==> config.mk <==
export PLATFORM = asap7
export DESIGN_NAME = adc_result_framer_flat
export DESIGN_NICKNAME = d
export VERILOG_FILES = /design/src/rtl/adc_frame_pkg.sv /design/src/rtl/adc_result_framer_if.sv /design/src/rtl/adc_result_framer.sv /design/src/flat_wrapper.sv
export SDC_FILE = /design/constraint.sdc
export NUM_CORES = 1
export LEC_CHECK = 0
export BUFFER_PORTS_ARGS = -buffer_cell BUFx2_ASAP7_75t_R
export CAP_MARGIN = 20
export CELL_PAD_IN_SITES_DETAIL_PLACEMENT = 1
export CELL_PAD_IN_SITES_GLOBAL_PLACEMENT = 1
export CORE_MARGIN = 1.5
export CORE_UTILIZATION = 45
export CORNER = BC
export CTS_BUF_LIST = BUFx4_ASAP7_75t_R BUFx8_ASAP7_75t_R BUFx16f_ASAP7_75t_R
export DETAILED_ROUTE_END_ITERATION = 10
export GPL_TIMING_DRIVEN = 1
export HOLD_SLACK_MARGIN = 12.0
export PLACE_DENSITY_LB_ADDON = 0.1
export SLEW_MARGIN = 30
export SYNTH_ARGS = -nofsm -noshare
export SYNTH_HDL_FRONTEND = slang
export SYNTH_SLANG_ARGS = --single-unit
==> constraint.sdc <==
# times in ps, capacitances in fF
create_clock -name clk -period 1070 [get_ports clk]
set_clock_uncertainty 10 [all_clocks]
set_input_delay 107 -clock clk [delete_from_list [all_inputs] [get_ports clk]]
set_output_delay 107 -clock clk [all_outputs]
set_load 1 [all_outputs]
==> src/rtl/adc_frame_pkg.sv <==
// Shared constants, state encoding and checksum helper for the ADC result framer.
package adc_frame_pkg;

  localparam int unsigned FRAME_LEN        = 10;
  localparam logic [7:0]  HEADER_BYTE_DFLT = 8'hA5;

  // Byte positions inside a frame (byte 0 goes out first).
  localparam logic [3:0] IDX_HDR   = 4'd0;
  localparam logic [3:0] IDX_SEQ   = 4'd1;
  localparam logic [3:0] IDX_CH1   = 4'd2;
  localparam logic [3:0] IDX_CH2   = 4'd5;
  localparam logic [3:0] IDX_FLAGS = 4'd8;
  localparam logic [3:0] IDX_CSUM  = 4'(FRAME_LEN - 1);

  // Bit positions inside the flags byte.
  localparam int unsigned FLAG_DIAP = 0;
  localparam int unsigned FLAG_OVR  = 1;

  typedef enum logic [1:0] {
    StIdle,
    StLoad,
    StSend
  } state_e;

  // Modulo-256 sum of frame bytes 1..8.
  function automatic logic [7:0] frame_csum(input logic [7:0]  seq,
                                            input logic [23:0] ch1,
                                            input logic [23:0] ch2,
                                            input logic [7:0]  flags);
    logic [7:0] sum;
    sum = seq + ch1[23:16] + ch1[15:8] + ch1[7:0]
        + ch2[23:16] + ch2[15:8] + ch2[7:0] + flags;
    return sum;
  endfunction

endpackage

==> src/rtl/adc_result_framer_if.sv <==
// Result-capture inputs and the outgoing byte stream of the ADC result framer.
interface adc_result_framer_if #(
  parameter int unsigned DATA_WIDTH = 18
);

  logic                  result_valid;
  logic                  result_diap;
  logic [DATA_WIDTH-1:0] data_in_1;
  logic [DATA_WIDTH-1:0] data_in_2;
  logic [7:0]            tx_data;
  logic                  tx_valid;
  logic                  tx_ready;

  // Framer side: consumes results, drives the byte stream.
  modport master (
    input  result_valid,
    input  result_diap,
    input  data_in_1,
    input  data_in_2,
    input  tx_ready,
    output tx_data,
    output tx_valid
  );

  // Environment side: acquisition stage plus byte sink.
  modport slave (
    output result_valid,
    output result_diap,
    output data_in_1,
    output data_in_2,
    output tx_ready,
    input  tx_data,
    input  tx_valid
  );

endinterface

==> src/rtl/adc_result_framer.sv <==
// Captures averaged ADC result pairs and serializes each into a 10-byte frame
// on a valid/ready byte stream, with a one-deep pending buffer and sticky overrun.
module adc_result_framer
  import adc_frame_pkg::*;
#(
  parameter int unsigned DATA_WIDTH  = 18,
  parameter logic [7:0]  HEADER_BYTE = HEADER_BYTE_DFLT
) (
  input  logic                clk,
  input  logic                rst,
  adc_result_framer_if.master bus,
  input  logic                overrun_clr,
  output logic                busy,
  output logic                overrun
);

  state_e      state_q;
  logic [3:0]  idx_q;
  logic [7:0]  seq_q;
  logic [7:0]  tx_data_q;
  logic        tx_valid_q;
  logic [23:0] cap_ch1_q, cap_ch2_q;
  logic        cap_diap_q, cap_pend_q, cap_ovr_q;
  logic [7:0]  flags_q, csum_q;
  logic        pend_full_q, pend_diap_q, pend_ovr_q;
  logic [23:0] pend_ch1_q, pend_ch2_q;
  logic        overrun_q;

  logic [23:0] in_ch1, in_ch2;
  logic [3:0]  idx_nxt;
  logic [7:0]  nxt_byte, flags_ld;
  logic        xfer, send_last, pend_take, pend_store, drop;

  // Zero-extend channel inputs to the 24-bit frame fields.
  always_comb begin
    in_ch1 = '0;
    in_ch2 = '0;
    in_ch1[DATA_WIDTH-1:0] = bus.data_in_1;
    in_ch2[DATA_WIDTH-1:0] = bus.data_in_2;
  end

  assign xfer      = tx_valid_q & bus.tx_ready;
  assign send_last = (state_q == StSend) && xfer && (idx_q == IDX_CSUM);
  assign idx_nxt   = idx_q + 4'd1;

  // Pending is consumed when leaving IDLE without a direct result, or at the end of a frame;
  // a result arriving on that same cycle refills the slot instead of being dropped.
  assign pend_take  = pend_full_q && (((state_q == StIdle) && !bus.result_valid) || send_last);
  assign pend_store = bus.result_valid && (state_q != StIdle) && (!pend_full_q || pend_take);
  assign drop       = bus.result_valid && (state_q != StIdle) && pend_full_q && !pend_take;

  // A result that waited in pending reports the overrun status from when it was accepted.
  always_comb begin
    flags_ld            = '0;
    flags_ld[FLAG_DIAP] = cap_diap_q;
    flags_ld[FLAG_OVR]  = cap_pend_q ? cap_ovr_q : overrun_q;
  end

  // Byte to present after the current one transfers.
  always_comb begin
    case (idx_nxt)
      IDX_SEQ:         nxt_byte = seq_q;
      IDX_CH1:         nxt_byte = cap_ch1_q[23:16];
      IDX_CH1 + 4'd1:  nxt_byte = cap_ch1_q[15:8];
      IDX_CH1 + 4'd2:  nxt_byte = cap_ch1_q[7:0];
      IDX_CH2:         nxt_byte = cap_ch2_q[23:16];
      IDX_CH2 + 4'd1:  nxt_byte = cap_ch2_q[15:8];
      IDX_CH2 + 4'd2:  nxt_byte = cap_ch2_q[7:0];
      IDX_FLAGS:       nxt_byte = flags_q;
      IDX_CSUM:        nxt_byte = csum_q;
      default:         nxt_byte = HEADER_BYTE;
    endcase
  end

  // Frame FSM: capture source, build flags/checksum, then stream bytes.
  always_ff @(posedge clk) begin
    if (rst) begin
      state_q    <= StIdle;
      idx_q      <= IDX_HDR;
      seq_q      <= '0;
      tx_data_q  <= '0;
      tx_valid_q <= 1'b0;
      cap_ch1_q  <= '0;
      cap_ch2_q  <= '0;
      cap_diap_q <= 1'b0;
      cap_pend_q <= 1'b0;
      cap_ovr_q  <= 1'b0;
      flags_q    <= '0;
      csum_q     <= '0;
    end else begin
      case (state_q)
        StIdle: begin
          if (bus.result_valid) begin
            cap_ch1_q  <= in_ch1;
            cap_ch2_q  <= in_ch2;
            cap_diap_q <= bus.result_diap;
            cap_pend_q <= 1'b0;
            cap_ovr_q  <= 1'b0;
            state_q    <= StLoad;
          end else if (pend_full_q) begin
            cap_ch1_q  <= pend_ch1_q;
            cap_ch2_q  <= pend_ch2_q;
            cap_diap_q <= pend_diap_q;
            cap_pend_q <= 1'b1;
            cap_ovr_q  <= pend_ovr_q;
            state_q    <= StLoad;
          end
        end
        StLoad: begin
          flags_q    <= flags_ld;
          csum_q     <= frame_csum(seq_q, cap_ch1_q, cap_ch2_q, flags_ld);
          idx_q      <= IDX_HDR;
          tx_data_q  <= HEADER_BYTE;
          tx_valid_q <= 1'b1;
          state_q    <= StSend;
        end
        StSend: begin
          if (xfer) begin
            if (idx_q == IDX_CSUM) begin
              seq_q      <= seq_q + 8'd1;
              tx_valid_q <= 1'b0;
              tx_data_q  <= '0;
              if (pend_full_q) begin
                cap_ch1_q  <= pend_ch1_q;
                cap_ch2_q  <= pend_ch2_q;
                cap_diap_q <= pend_diap_q;
                cap_pend_q <= 1'b1;
                cap_ovr_q  <= pend_ovr_q;
                state_q    <= StLoad;
              end else begin
                state_q <= StIdle;
              end
            end else begin
              idx_q     <= idx_nxt;
              tx_data_q <= nxt_byte;
            end
          end
        end
        default: state_q <= StIdle;
      endcase
    end
  end

  // One-deep pending buffer for results that arrive while a frame is in flight.
  always_ff @(posedge clk) begin
    if (rst) begin
      pend_full_q <= 1'b0;
      pend_ch1_q  <= '0;
      pend_ch2_q  <= '0;
      pend_diap_q <= 1'b0;
      pend_ovr_q  <= 1'b0;
    end else if (pend_store) begin
      pend_full_q <= 1'b1;
      pend_ch1_q  <= in_ch1;
      pend_ch2_q  <= in_ch2;
      pend_diap_q <= bus.result_diap;
      pend_ovr_q  <= overrun_q;
    end else if (pend_take) begin
      pend_full_q <= 1'b0;
    end
  end

  // Sticky overrun; a drop on the clear cycle wins.
  always_ff @(posedge clk) begin
    if (rst) begin
      overrun_q <= 1'b0;
    end else begin
      overrun_q <= drop | (overrun_q & ~overrun_clr);
    end
  end

  assign bus.tx_data  = tx_data_q;
  assign bus.tx_valid = tx_valid_q;
  assign busy         = (state_q != StIdle) || pend_full_q;
  assign overrun      = overrun_q;

endmodule

==> src/flat_wrapper.sv <==
// flat-port wrapper written by rule: the top's interface ports become plain ports
module adc_result_framer_flat import adc_frame_pkg::*;
#(
  parameter int unsigned DATA_WIDTH  = 18,
  parameter logic [7:0]  HEADER_BYTE = HEADER_BYTE_DFLT
)
  (clk, rst, overrun_clr, busy, overrun, bus_result_valid, bus_result_diap, bus_data_in_1, bus_data_in_2, bus_tx_ready, bus_tx_data, bus_tx_valid);
  adc_result_framer_if #(.DATA_WIDTH(DATA_WIDTH)) bus_i ();
  input  logic clk;
  input  logic rst;
  input  logic overrun_clr;
  output logic busy;
  output logic overrun;
  input wire logic [$bits(bus_i.result_valid)-1:0] bus_result_valid;
  input wire logic [$bits(bus_i.result_diap)-1:0] bus_result_diap;
  input wire logic [$bits(bus_i.data_in_1)-1:0] bus_data_in_1;
  input wire logic [$bits(bus_i.data_in_2)-1:0] bus_data_in_2;
  input wire logic [$bits(bus_i.tx_ready)-1:0] bus_tx_ready;
  output wire logic [$bits(bus_i.tx_data)-1:0] bus_tx_data;
  output wire logic [$bits(bus_i.tx_valid)-1:0] bus_tx_valid;
  assign bus_i.result_valid = bus_result_valid;
  assign bus_i.result_diap = bus_result_diap;
  assign bus_i.data_in_1 = bus_data_in_1;
  assign bus_i.data_in_2 = bus_data_in_2;
  assign bus_i.tx_ready = bus_tx_ready;
  assign bus_tx_data = bus_i.tx_data;
  assign bus_tx_valid = bus_i.tx_valid;
  adc_result_framer #(.DATA_WIDTH(DATA_WIDTH), .HEADER_BYTE(HEADER_BYTE)) u_core (.clk(clk), .rst(rst), .bus(bus_i), .overrun_clr(overrun_clr), .busy(busy), .overrun(overrun));
endmodule
Word-level counts from Yosys, hierarchy flattened

Cells that the tools add are included.
W data, S select, Z words.

Bits in registers: 124
Output and inout port bits: 11
Logic and storage cells: 116

Add/sub/neg operators: 9
Equality and inequality tests: 16
Muxes and demuxes: 44
Bitwise gates (word level): 4
Reductions and logical operators: 25

Operators by type and width:

| kind                  | count |
|---|---|
| $mux W24              | 8 |
| $pmux W24 S2          | 2 |
| $pmux W8 S9           | 1 |
| $add A8 B8 Y8         | 6 |
| $mux W1               | 18 |
| $eq A4 B3 Y1 const B  | 4 |
| $mux W8               | 2 |
| $pmux W8 S2           | 1 |
| $reduce_and A3 Y1     | 5 |
| $eq A4 B4 Y1 const B  | 3 |
| $add A8 B1 Y8 const B | 1 |
| $add A8 B2 Y8         | 1 |
| $eq A4 B2 Y1 const B  | 2 |
| $logic_and A1 B1 Y1   | 8 |
| $mux W2               | 4 |
| $mux W4               | 2 |
| $pmux W1 S2           | 4 |
| $pmux W4 S2           | 1 |
| $reduce_bool A2 Y1    | 4 |
| $pmux W2 S3           | 1 |
| $add A4 B1 Y4 const B | 1 |
| $eq A4 B1 Y1 const B  | 1 |
| $ne A2 B2 Y1 const B  | 2 |
| $logic_not A1 Y1      | 3 |
| 10 further kinds      | 13 |

Longest topological paths before layout

Gate-level depths: netlist of run 1.

Word-level depth: 8
Mapped depth: 13
Gate-level depth less buffers: 13

Least setup slack after synthesis of run 1

No wires, ideal clock.

Path type: flip-flop to flip-flop
Start: register u_core.overrun_q, in the netlist u_core.overrun
End: register u_core.csum_q[7]
Library setup time: 9.0 ps
Arrival: 416.0 ps
Data required time: 1051.0 ps
Path slack: 635.0 ps
Stages on the path, launching flop included: 13
Buffers on the path: 0
Cells stage by stage: DFFHQNx1 -> NAND2x1 -> OA21x2 -> FAx1 -> FAx1 -> FAx1 -> FAx1 -> NAND2x1 -> FAx1 -> MAJx2 -> AO221x1 -> AND5x1 -> OR3x1

Word-level cells in the longest chain between the ends: 2

Ends and longest elaborated chain:

| what                   | line                     | source |
|---|---|---|
| from (decl)            | adc_result_framer.sv:27  | `logic overrun_q;` |
| from (signal assigned) | adc_result_framer.sv:168 | `overrun_q <= drop \| (overrun_q & ~overrun_clr);` |
| $mux W1                | adc_result_framer.sv:56  | `flags_ld[FLAG_OVR] = cap_pend_q ? cap_ovr_q : overrun_q;` |
| via u_core.flags_ld[1] | adc_result_framer.sv:31  | `logic [7:0] nxt_byte, flags_ld;` |
| $add A8 B2 Y8          | adc_frame_pkg.sv:32      | `+ ch2[23:16] + ch2[15:8] + ch2[7:0] + flags;` |
| to (signal assigned)   | adc_result_framer.sv:111 | `csum_q <= frame_csum(seq_q, cap_ch1_q, cap_ch2_q, flags_ld);` |
| to (decl)              | adc_result_framer.sv:24  | `logic [7:0] flags_q, csum_q;` |

The timed path passes the listed nets, and every way through them passes these cells.
A chain may end at the register's enable or synchronous reset.

Worst setup path in the final report of run 1

Same ends and word-level chain as after synthesis.

==> results.cfg, run 1 <==
[cts]
cts_setup_buffers = 0
clk_pin_slew_worst_paths_ps = 11
ctsResizeCount = 0
cts_tree = built
clk_latency_ps = 80
clock_path_buffers = 2
cts.sinks = 124
cts-root-buf = BUFx4
htree_levels = 4
cts-buffers-inserted = 17
holdBufCountCts = 0

[power_and_ir_drop]
p_leak_nw = 68.4
intPower_uw = 461
pwr-share-clk_pct = 39.6
irDropWorstVdd_mv = 1.87
power_uw = 672
switching_share_pct = 31.3
pwr-share-comb_pct = 28.1
p_sw_uw = 211
power_density_nw_per_um2 = 6040
pwr-share-seq_pct = 32.3

[synthesis]
synth_warnings = 1
netlist_instances = 768
syn_nets = 845
syn_area_per_cell_um2 = 0.133
ys_types = 38
synth_area_um2 = 102
ys_ff_latch = 124
yosysSeqAreaShare_pct = 35.4

[outcome]
status = complete, no violations

[critical_path]
r2r-start = u_core.overrun
r2r_slack_ps = 602
crit_buf_inv = 0
timing.rr.end = u_core.csum_q[7]
crit_type = flop to flop
reg2reg_depth = 12
startpoint_type = flop
crit_top_cell = FAx1
required_ps = 1131
end_kind = flop
crit_arrival_ps = 529
critPathMaxStageDelay_ps = 70
path_max_fanout = 3
cp_cell_sequence = NAND2x1 -> OA21x2 -> FAx1 -> FAx1 -> FAx1 -> FAx1 -> NAND2x1 -> FAx1 -> MAJx2 -> AO221x1 -> AND5x1 -> OR3x1
path_delay_family = adder cells
slowest_stage = FAx1

[floorplan]
initial_core_util_pct = 45.9
dieArea_um2 = 327
dieHeight_um = 18.1
rows = 55
core_um2 = 223
io_pins = 53
die_x_um = 18.1

[detailed_routing]
wl_m4_um = 171
wl_um = 2360
viasPerCell = 7.69
vias = 6983
wl_per_cell_um = 2.60
routed-wl-m3_um = 1180
ant_nets = 0
drt_iter0_markers = 135
firstDrtPassIters = 4
drc = 0
drt-m2-wl_um = 959

[final_layout]
fill_cells = 1437
finalNetCount = 862
diodes = 0
post-route-util_pct = 49.9
final_common_cell = DFFHQNx1
syn_to_final_growth_pct = 8.87
layout_common_cells = 124 x DFFHQNx1, 113 x INVx1, 92 x OA211x2
drive_gt1_share_pct = 32.5
final_area_um2 = 111

[global_routing]
grt_pass1_wl_um = 3740
grt_pass1_vias = 6699
gr-total-overflow = 0
groute.usage.overall_pct = 9.04
grt_max_degree = 60

[placement]
io_buffers = 52
hpwl_um = 1700
place.gp.congestion = 0.558
post_dp_cell_area_um2 = 104

[hold_path]
hold_path_class = flop to flop
min_path_cells = 1
worstHoldStart = u_core.cap_ch2_q[22]
worst_hold_path.endpoint = u_core.cap_ch2_q[22]

[timing]
finalSetupTns_ps = 0
hold_violations = 0
finalCriticalPeriod_ps = 468
rsz0062_at_grt = no
setup_viol = 0
slew_viol_final = 0
min_period_over_period_pct = 43.7
max_freq_mhz = 2140
max_slew_margin_pct = 37.2
worst_pin_slew_ps = 201

[run]
max-cap-violations = 0
==> worst max-delay path by stage <==
stage	start	slack [ps]	end	depth (start not counted)
floorplan	u_core.overrun	635	u_core.csum_q[7]	12
global placement	u_core.overrun	615	u_core.csum_q[7]	12
detailed placement	u_core.overrun	603	u_core.csum_q[7]	12
CTS	u_core.overrun	603	u_core.csum_q[7]	12
global route	u_core.overrun	590	u_core.csum_q[7]	12
finish	u_core.overrun	602	u_core.csum_q[7]	12
==> layout make-up <==
type / instances / area [µm²] / share of cell area, %
multi-input combinational: 472 / 55.8 / 50.1
sequential: 124 / 36.2 / 32.5
clock buffer: 21 / 6.01 / 5.40
inverter: 115 / 5.07 / 4.56
timing repair buffer: 55 / 4.05 / 3.64
tap: 110 / 3.21 / 2.88
clock inverter: 11 / 1.01 / 0.904
==> cells in the mapped netlist (all sizes together) <==
master / n / area share [%]
AO21: 26 / 2.2
AO22: 1 / 0.13
DFFHQN: 124 / 35
BUF: 57 / 5.1
NOR3: 1 / 0.16
OR4: 11 / 1.1
AO32: 2 / 0.23
OA33: 1 / 0.14
OR3: 73 / 6.3
XOR2: 6 / 0.94
OR2: 4 / 0.51
XNOR2: 18 / 2.8
AND4: 3 / 0.30
OAI21: 2 / 0.23
AO221: 3 / 0.43
NAND2: 63 / 5.4
AOI22: 1 / 0.14
AND5: 2 / 0.23
AOI211: 39 / 6.7
AND3: 9 / 0.77
OA21: 17 / 1.7
OA22: 9 / 1.3
FA: 35 / 7.0
OA222: 3 / 0.51
MAJ: 3 / 0.39
NOR2: 24 / 2.1
OA211: 92 / 10
AND2: 14 / 1.3
INV: 115 / 4.9
AOI21: 10 / 1.1
==> through the flow <==
stage / hold WS (ps) / setup WS (ps) / cells
3_3_place_gp: 28.9 / 615 / 876
2_1_floorplan: 27.7 / 635 / 768
3_5_place_dp: 30.1 / 603 / 876
6_report: 30.6 / 602 / 908
5_1_grt: 32.2 / 590 / 908
4_1_cts: 30.6 / 603 / 908
==> power groups by stage <==
| stage | clock network [mW] | logic [mW] | registers (mW) |
|---|---|---|---|
| floorplan | 0 | 0.175 | 0.219 |
| global placement | 0 | 0.185 | 0.222 |
| detailed placement | 0 | 0.188 | 0.222 |
| CTS | 0.269 | 0.189 | 0.217 |
| global route | 0.275 | 0.197 | 0.218 |
| finish | 0.266 | 0.189 | 0.217 |
==> metal layers <==
layer  global-route usage [%]  part of all wire [%]  vias up
M7                          0                     0        -
M6                          0                     0        0
M5                       2.10                   2.2        0
M4                       2.70                   7.2       49
M3                       18.0                    50      314
M2                       21.2                    41     4023
M1                          -                     -     2597
==> worst register-to-register path, delay by kind of cell (launching register included) <==
| kind | cells | stage delay [ps] |
|---|---|---|
| adders and majority gates | 6 | 286 |
| and+or+nand+nor | 4 | 79 |
| AOI/OAI and AO/OA | 2 | 44 |
| DFF | 1 | 42 |
==> sequential cells by signal (all words and copies together) (netlist names) <==
name                 cells
u_core.cap_ch1_q        24
u_core.cap_ch2_q        24
u_core.pend_ch1_q       18
u_core.pend_ch2_q       18
u_core.bus.tx_data       8
u_core.csum_q            8
u_core.seq_q             8
u_core.idx_q             4
u_core.flags_q           2
u_core.state_q           2
u_core.bus.tx_valid      1
u_core.cap_diap_q        1
u_core.cap_ovr_q         1
u_core.cap_pend_q        1
u_core.overrun           1
u_core.pend_diap_q       1
u_core.pend_full_q       1
u_core.pend_ovr_q        1
==> cells by family after synthesis <==
| kind of cell | after synthesis | synth area share [%] |
|---|---|---|
| AOI/OAI and AO/OA | 206 | 25.3 |
| and+or+nand+nor | 204 | 18.1 |
| buffers and inverters | 172 | 10.1 |
| DFF | 124 | 35.4 |
| adders and majority gates | 38 | 7.37 |
| xor gates and xnor gates | 24 | 3.77 |
No activity file was read; power rests on OpenSTA's default activity.
==> run 2, diff against run 1 <==
==> constraint.sdc (replaced) <==
# times in ps, capacitances in fF
create_clock -name clk -period 469 [get_ports clk]
set_clock_uncertainty 10 [all_clocks]
set_input_delay 46.9 -clock clk [delete_from_list [all_inputs] [get_ports clk]]
set_output_delay 46.9 -clock clk [all_outputs]
set_load 1 [all_outputs]
==> run 2 against run 1 <==
Clock power grew 130%. Clock-buffer cell count fell by 2. Final cell count increased by 16%. Power is 140% higher. Utilization up 4.9 points. Setup slack got worse by 590 ps. Routed wire length increased by 7.7%. Register-to-register slack got worse by 590 ps. Hold slack worse by 17 ps. Largest cell class unchanged.
==> results.cfg, run 2 (synthesis gave the netlist of run 1 again) <==
[power_and_ir_drop]
p_leak_nw = 75.9
pwr-share-clk_pct = 38.2
pwr-share-comb_pct = 30.4
power_density_nw_per_um2 = 12900
irDropWorstVdd_mv = 4.32
pwr-share-seq_pct = 31.4
intPower_mw = 1.09
p_sw_uw = 493
switching_share_pct = 31.2
power_mw = 1.58

[final_layout]
drive_gt1_share_pct = 42.7
top_regs = u_core.cap_ch1_q: 24 flops, u_core.cap_ch2_q: 24 flops
post-route-util_pct = 54.8
syn_to_final_growth_pct = 19.6
layout_common_cells = 191 x BUFx2, 124 x DFFHQNx1, 114 x INVx1
final_common_cell = BUFx2
diodes = 0
finalNetCount = 1009
final_cells = 1053

[placement]
place.gp.congestion = 0.567
io_buffers = 52
dp_slack_ps = -1.05
hpwl_um = 1710
dp_cells = 882

[cts]
clock_path_buffers = 2
cts.sinks = 124
cts-buffers-inserted = 17
cts_tree = built
clk_pin_slew_worst_paths_ps = 11
cts-root-buf = BUFx4
ctsResizeCount = 0
htree_levels = 4
clk_latency_ps = 83

[hold_path]
hold_path_class = input port to flop
worstHoldStart = bus_data_in_2[9]

[timing]
hold_violations = 0
fin_hold_ws_ps = 13.5
finalCriticalPeriod_ps = 455
worst_pin_slew_ps = 204
slew_viol_final = 0
max_slew_margin_pct = 36.3
setup_viol = 0
rsz0062_at_grt = no
min_period_over_period_pct = 96.9
worst_slack_ps = 14.4
max_freq_mhz = 2200

[critical_path]
crit_arrival_ps = 520
startpoint_type = flop
r2r-start = u_core.overrun
required_ps = 534
end_kind = flop
worstSetupStartpoint = u_core.overrun
path_max_fanout = 3
crit_type = flop to flop

[detailed_routing]
viasPerCell = 7.22
wl_m4_um = 167
wl_per_cell_um = 2.42
firstDrtPassIters = 3
drt-m2-wl_um = 1010
routed-wl-m3_um = 1310
drc = 0
vias = 7599
ant_nets = 0
wl_um = 2540
drt_iter0_markers = 233

[floorplan]
core_um2 = 223
rows = 55
dieHeight_um = 18.1
dieArea_um2 = 327
io_pins = 53
initial_core_util_pct = 45.9
die_x_um = 18.1

[global_routing]
gr-total-overflow = 0
grt_pass1_vias = 7566
grt_max_degree = 49
groute.usage.overall_pct = 9.67
grt_pass1_wl_um = 4010

[run]
max-cap-violations = 0

[outcome]
status = complete, no violations
[run 2: through the flow]
step	cell area (µm²)	TNS (ps)
after floorplan	102	0
after global placement	105	0
after detailed placement	105	-1.05
after CTS	122	0
after global routing	122	0
final	122	0
[run 2: what timing repair did]
| item | in CTS | in global routing |
|---|---|---|
| endpoints found under the hold margin | 90 | 0 |
| hold buffers | 139 | 0 |
| pin swaps | 1 | 1 |
| setup endpoints to repair | 1 | 2 |
| gates cloned | 0 | 0 |
| setup buffers | 0 | 2 |
[run 2: worst max-delay path: stages (launching register included)]
cell      delay, ps
DFFHQNx1         42
NAND2x1          13
OA21x2           21
FAx1             53
FAx1             60
FAx1             59
FAx1             45
BUFx3            19
NAND2x1          13
FAx1             21
MAJx2            28
AO221x1          24
AND5x1           19
OR3x1            19
[run 2: worst paths after layout]
kind / endpoint / slack [ps] / cells past startpoint
min reg2reg: u_core.cap_ch2_q[18] / 30 / 1
max: u_core.csum_q[7] / 14 / 13
max reg2reg: u_core.csum_q[7] / 14 / 13
min: u_core.cap_ch2_q[9] / 14 / 6
[run 2: cell type report]
| type | count | area [µm²] |
|---|---|---|
| clock inverters | 11 | 1.20 |
| well taps | 110 | 3.21 |
| multi-input cells | 472 | 55.8 |
| repair buffers | 202 | 14.9 |
| clock buffers | 19 | 5.88 |
| fillers | 1534 | 101 |
| flip-flops and latches | 124 | 36.2 |
| inverters | 115 | 5.06 |
[run 2: power by group through the flow]
stage               Combinational [mW]  Sequential, mW  Clock (mW)
global placement                 0.426           0.507           0
finish                           0.481           0.496       0.603
floorplan                        0.399           0.499           0
detailed placement               0.431           0.507           0
CTS                              0.462           0.496       0.607
global route                     0.502           0.498       0.623
[run 2: routing by layer]
metal	up-vias	GRT usage, %	part of all wire, %
M1	2889	-	-
M3	361	20.6	52
M6	0	0	0
M2	4305	21.8	40
M7	-	0	0
M4	44	2.33	6.6
M5	0	2.00	2.1
==> run 3, diff against run 2 <==
--- a/config.mk
+++ b/config.mk
@@ -9,7 +9,6 @@
 export CAP_MARGIN = 20
 export CELL_PAD_IN_SITES_DETAIL_PLACEMENT = 1
 export CELL_PAD_IN_SITES_GLOBAL_PLACEMENT = 1
-export CORE_MARGIN = 1.5
 export CORE_UTILIZATION = 45
 export CORNER = BC
 export CTS_BUF_LIST = BUFx4_ASAP7_75t_R BUFx8_ASAP7_75t_R BUFx16f_ASAP7_75t_R
==> constraint.sdc (replaced) <==
# times in ps, capacitances in fF
create_clock -name clk -period 433 [get_ports clk]
set_clock_uncertainty 10 [all_clocks]
set_input_delay 43.3 -clock clk [delete_from_list [all_inputs] [get_ports clk]]
set_output_delay 43.3 -clock clk [all_outputs]
set_load 1 [all_outputs]
==> run 3 against run 2 <==
Sequential cell count is the same. First-iteration DRC count rose by 6.0%. Clock power is 9.1% higher. Maximum frequency increased by 5.1%. Sequential share of layout area shrank 0.57 points. Design area increased by 2.0%. Via count rose by 2.0%. Critical endpoint is now u_core.csum_q[6]. Highest routed layer unchanged.
==> results.cfg, run 3 (synthesis gave the netlist of run 1 again) <==
[outcome]
status = complete, no violations

[global_routing]
grt_pass1_vias = 7723
groute.usage.overall_pct = 11.2
gr-total-overflow = 0
grt_pass1_wl_um = 4090
grt_max_degree = 42

[final_layout]
post-route-util_pct = 55.9
top_regs = u_core.cap_ch1_q: 24 flops, u_core.cap_ch2_q: 24 flops
finalNetCount = 1040
final_common_cell = BUFx2
layout_common_cells = 211 x BUFx2, 124 x DFFHQNx1, 114 x INVx1
diodes = 0
drive_gt1_share_pct = 44.6
final_cells = 1081
syn_to_final_growth_pct = 21.9

[floorplan]
rows = 55
die_x_um = 17.1
initial_core_util_pct = 45.9
dieHeight_um = 17.1
io_pins = 53
dieArea_um2 = 291
core_um2 = 223

[detailed_routing]
firstDrtPassIters = 4
drt_iter0_markers = 247
wl_m4_um = 189
drc = 0
wl_um = 2590
viasPerCell = 7.17
top_layer_used = M5
ant_nets = 0
vias = 7751
wl_per_cell_um = 2.39
routed-wl-m3_um = 1360
drt-m2-wl_um = 998

[critical_path]
crit_arrival_ps = 484
r2r-start = u_core.cap_ch2_q[10]
r2r_slack_ps = 0.3
reg2reg_depth = 14
startpoint_type = flop
path_delay_family = adder cells
crit_buf_inv = 5
crit_end = u_core.csum_q[6]
cp.depth = 14
timing.rr.end = u_core.csum_q[6]
crit_type = flop to flop
required_ps = 485
critPathMaxStageDelay_ps = 59
path_max_fanout = 3
worstSetupStartpoint = u_core.cap_ch2_q[10]
crit_top_cell = FAx1
end_kind = flop
slowest_stage = FAx1
cp_cell_sequence = INVx1 -> FAx1 -> FAx1 -> FAx1 -> INVx1 -> FAx1 -> BUFx3 -> BUFx3 -> INVx1 -> AO32x1 -> AO22x2 -> AO221x1 -> AND4x1 -> NOR3x1

[timing]
rsz0062_at_grt = yes
min_period_over_period_pct = 99.9
finalSetupTns_ps = 0
setup_viol = 0
worst_slack_ps = 0.287
finalCriticalPeriod_ps = 433
slew_viol_final = 0
hold_violations = 0
worst_pin_slew_ps = 213
max_slew_margin_pct = 33.3
max_freq_mhz = 2310

[cts]
cts_tree = built
cts.sinks = 124
clock_path_buffers = 2
cts-root-buf = BUFx4
clk_pin_slew_worst_paths_ps = 10
clk_latency_ps = 85
cts-buffers-inserted = 17
htree_levels = 4

[power_and_ir_drop]
power_density_nw_per_um2 = 14200
irDropWorstVdd_mv = 5.53
p_leak_nw = 78.1

[placement]
dp_cells = 889
place.gp.congestion = 0.599
io_buffers = 52
hpwl_um = 1710
dp_slack_ps = -19.0

[hold_path]
hold_path_class = input port to flop

[run]
max-cap-violations = 0
[run 3: cell types whose count changed in the layout (fill, tap and decap cells not counted), moves of 2 or more]
cell and delta:
BUFx6f +2, BUFx2 +20, BUFx3 +9, INVx5 -3
INVx6 -2, BUFx8 +2
[run 3: worst min path at each step]
stage                                    start              endpoint  slack (ps)  cells after the start
after floorplan           u_core.cap_ch2_q[18]  u_core.cap_ch2_q[18]          28                      1
after global placement    u_core.cap_ch2_q[18]  u_core.cap_ch2_q[18]          29                      1
after detailed placement  u_core.cap_ch2_q[18]  u_core.cap_ch2_q[18]          30                      1
after CTS                         bus_tx_ready       u_core.idx_q[0]          12                      4
after global routing              bus_tx_ready       u_core.idx_q[0]          12                      4
final                             bus_tx_ready       u_core.idx_q[0]          13                      4
[run 3: per-stage QoR]
stage,power [mW],hold slack (ps),area (µm²)
after CTS,1.76,12.4,124
after detailed placement,1.04,29.8,106
after global placement,1.03,29.0,106
after floorplan,0.972,27.7,102
after global routing,1.81,12.1,125
final,1.77,12.8,125
[run 3: report_power, final]
part           total, mW  internal [mW]  switching (mW)  leakage [nW]
Clock              0.658          0.450           0.209          6.77
Combinational      0.574          0.298           0.276          51.1
Sequential         0.538          0.496          0.0415          20.2
Total               1.77           1.24           0.526          78.1
[run 3: final cells by class]
| cell class | count | area, µm² |
|---|---|---|
| Clock inverter | 5 | 0.321 |
| Fill cell | 1555 | 98.3 |
| Multi-Input combinational cell | 472 | 55.9 |
| Timing Repair Buffer | 233 | 17.5 |
| Tap cell | 110 | 3.21 |
| Clock buffer | 22 | 6.55 |
| Inverter | 115 | 5.06 |
| Sequential cell | 124 | 36.2 |
[run 3: worst register-to-register path: stages (launching register included)]
cell	delay, ps
DFFHQNx1	43
INVx1	16
FAx1	54
FAx1	59
FAx1	39
INVx1	15
FAx1	43
BUFx3	19
BUFx3	14
INVx1	5
AO32x1	21
AO22x2	20
AO221x1	25
AND4x1	17
NOR3x1	10
[run 3: repair_timing]
item | in CTS | in global routing
pin swaps | 12 | 15
hold buffers | 159 | 0
setup buffers | 5 | 1
setup endpoints to repair | 4 | 5
gates resized for setup | 2 | 1
endpoints found under the hold margin | 89 | 0
[run 3: layer usage]
| layer | up-vias | GRT usage (%) |
|---|---|---|
| M7 | - | 0 |
| M6 | 0 | 0 |
| M5 | 0 | 1.71 |
| M4 | 36 | 3.06 |
| M3 | 364 | 24.5 |
| M2 | 4402 | 24.6 |
| M1 | 2949 | - |
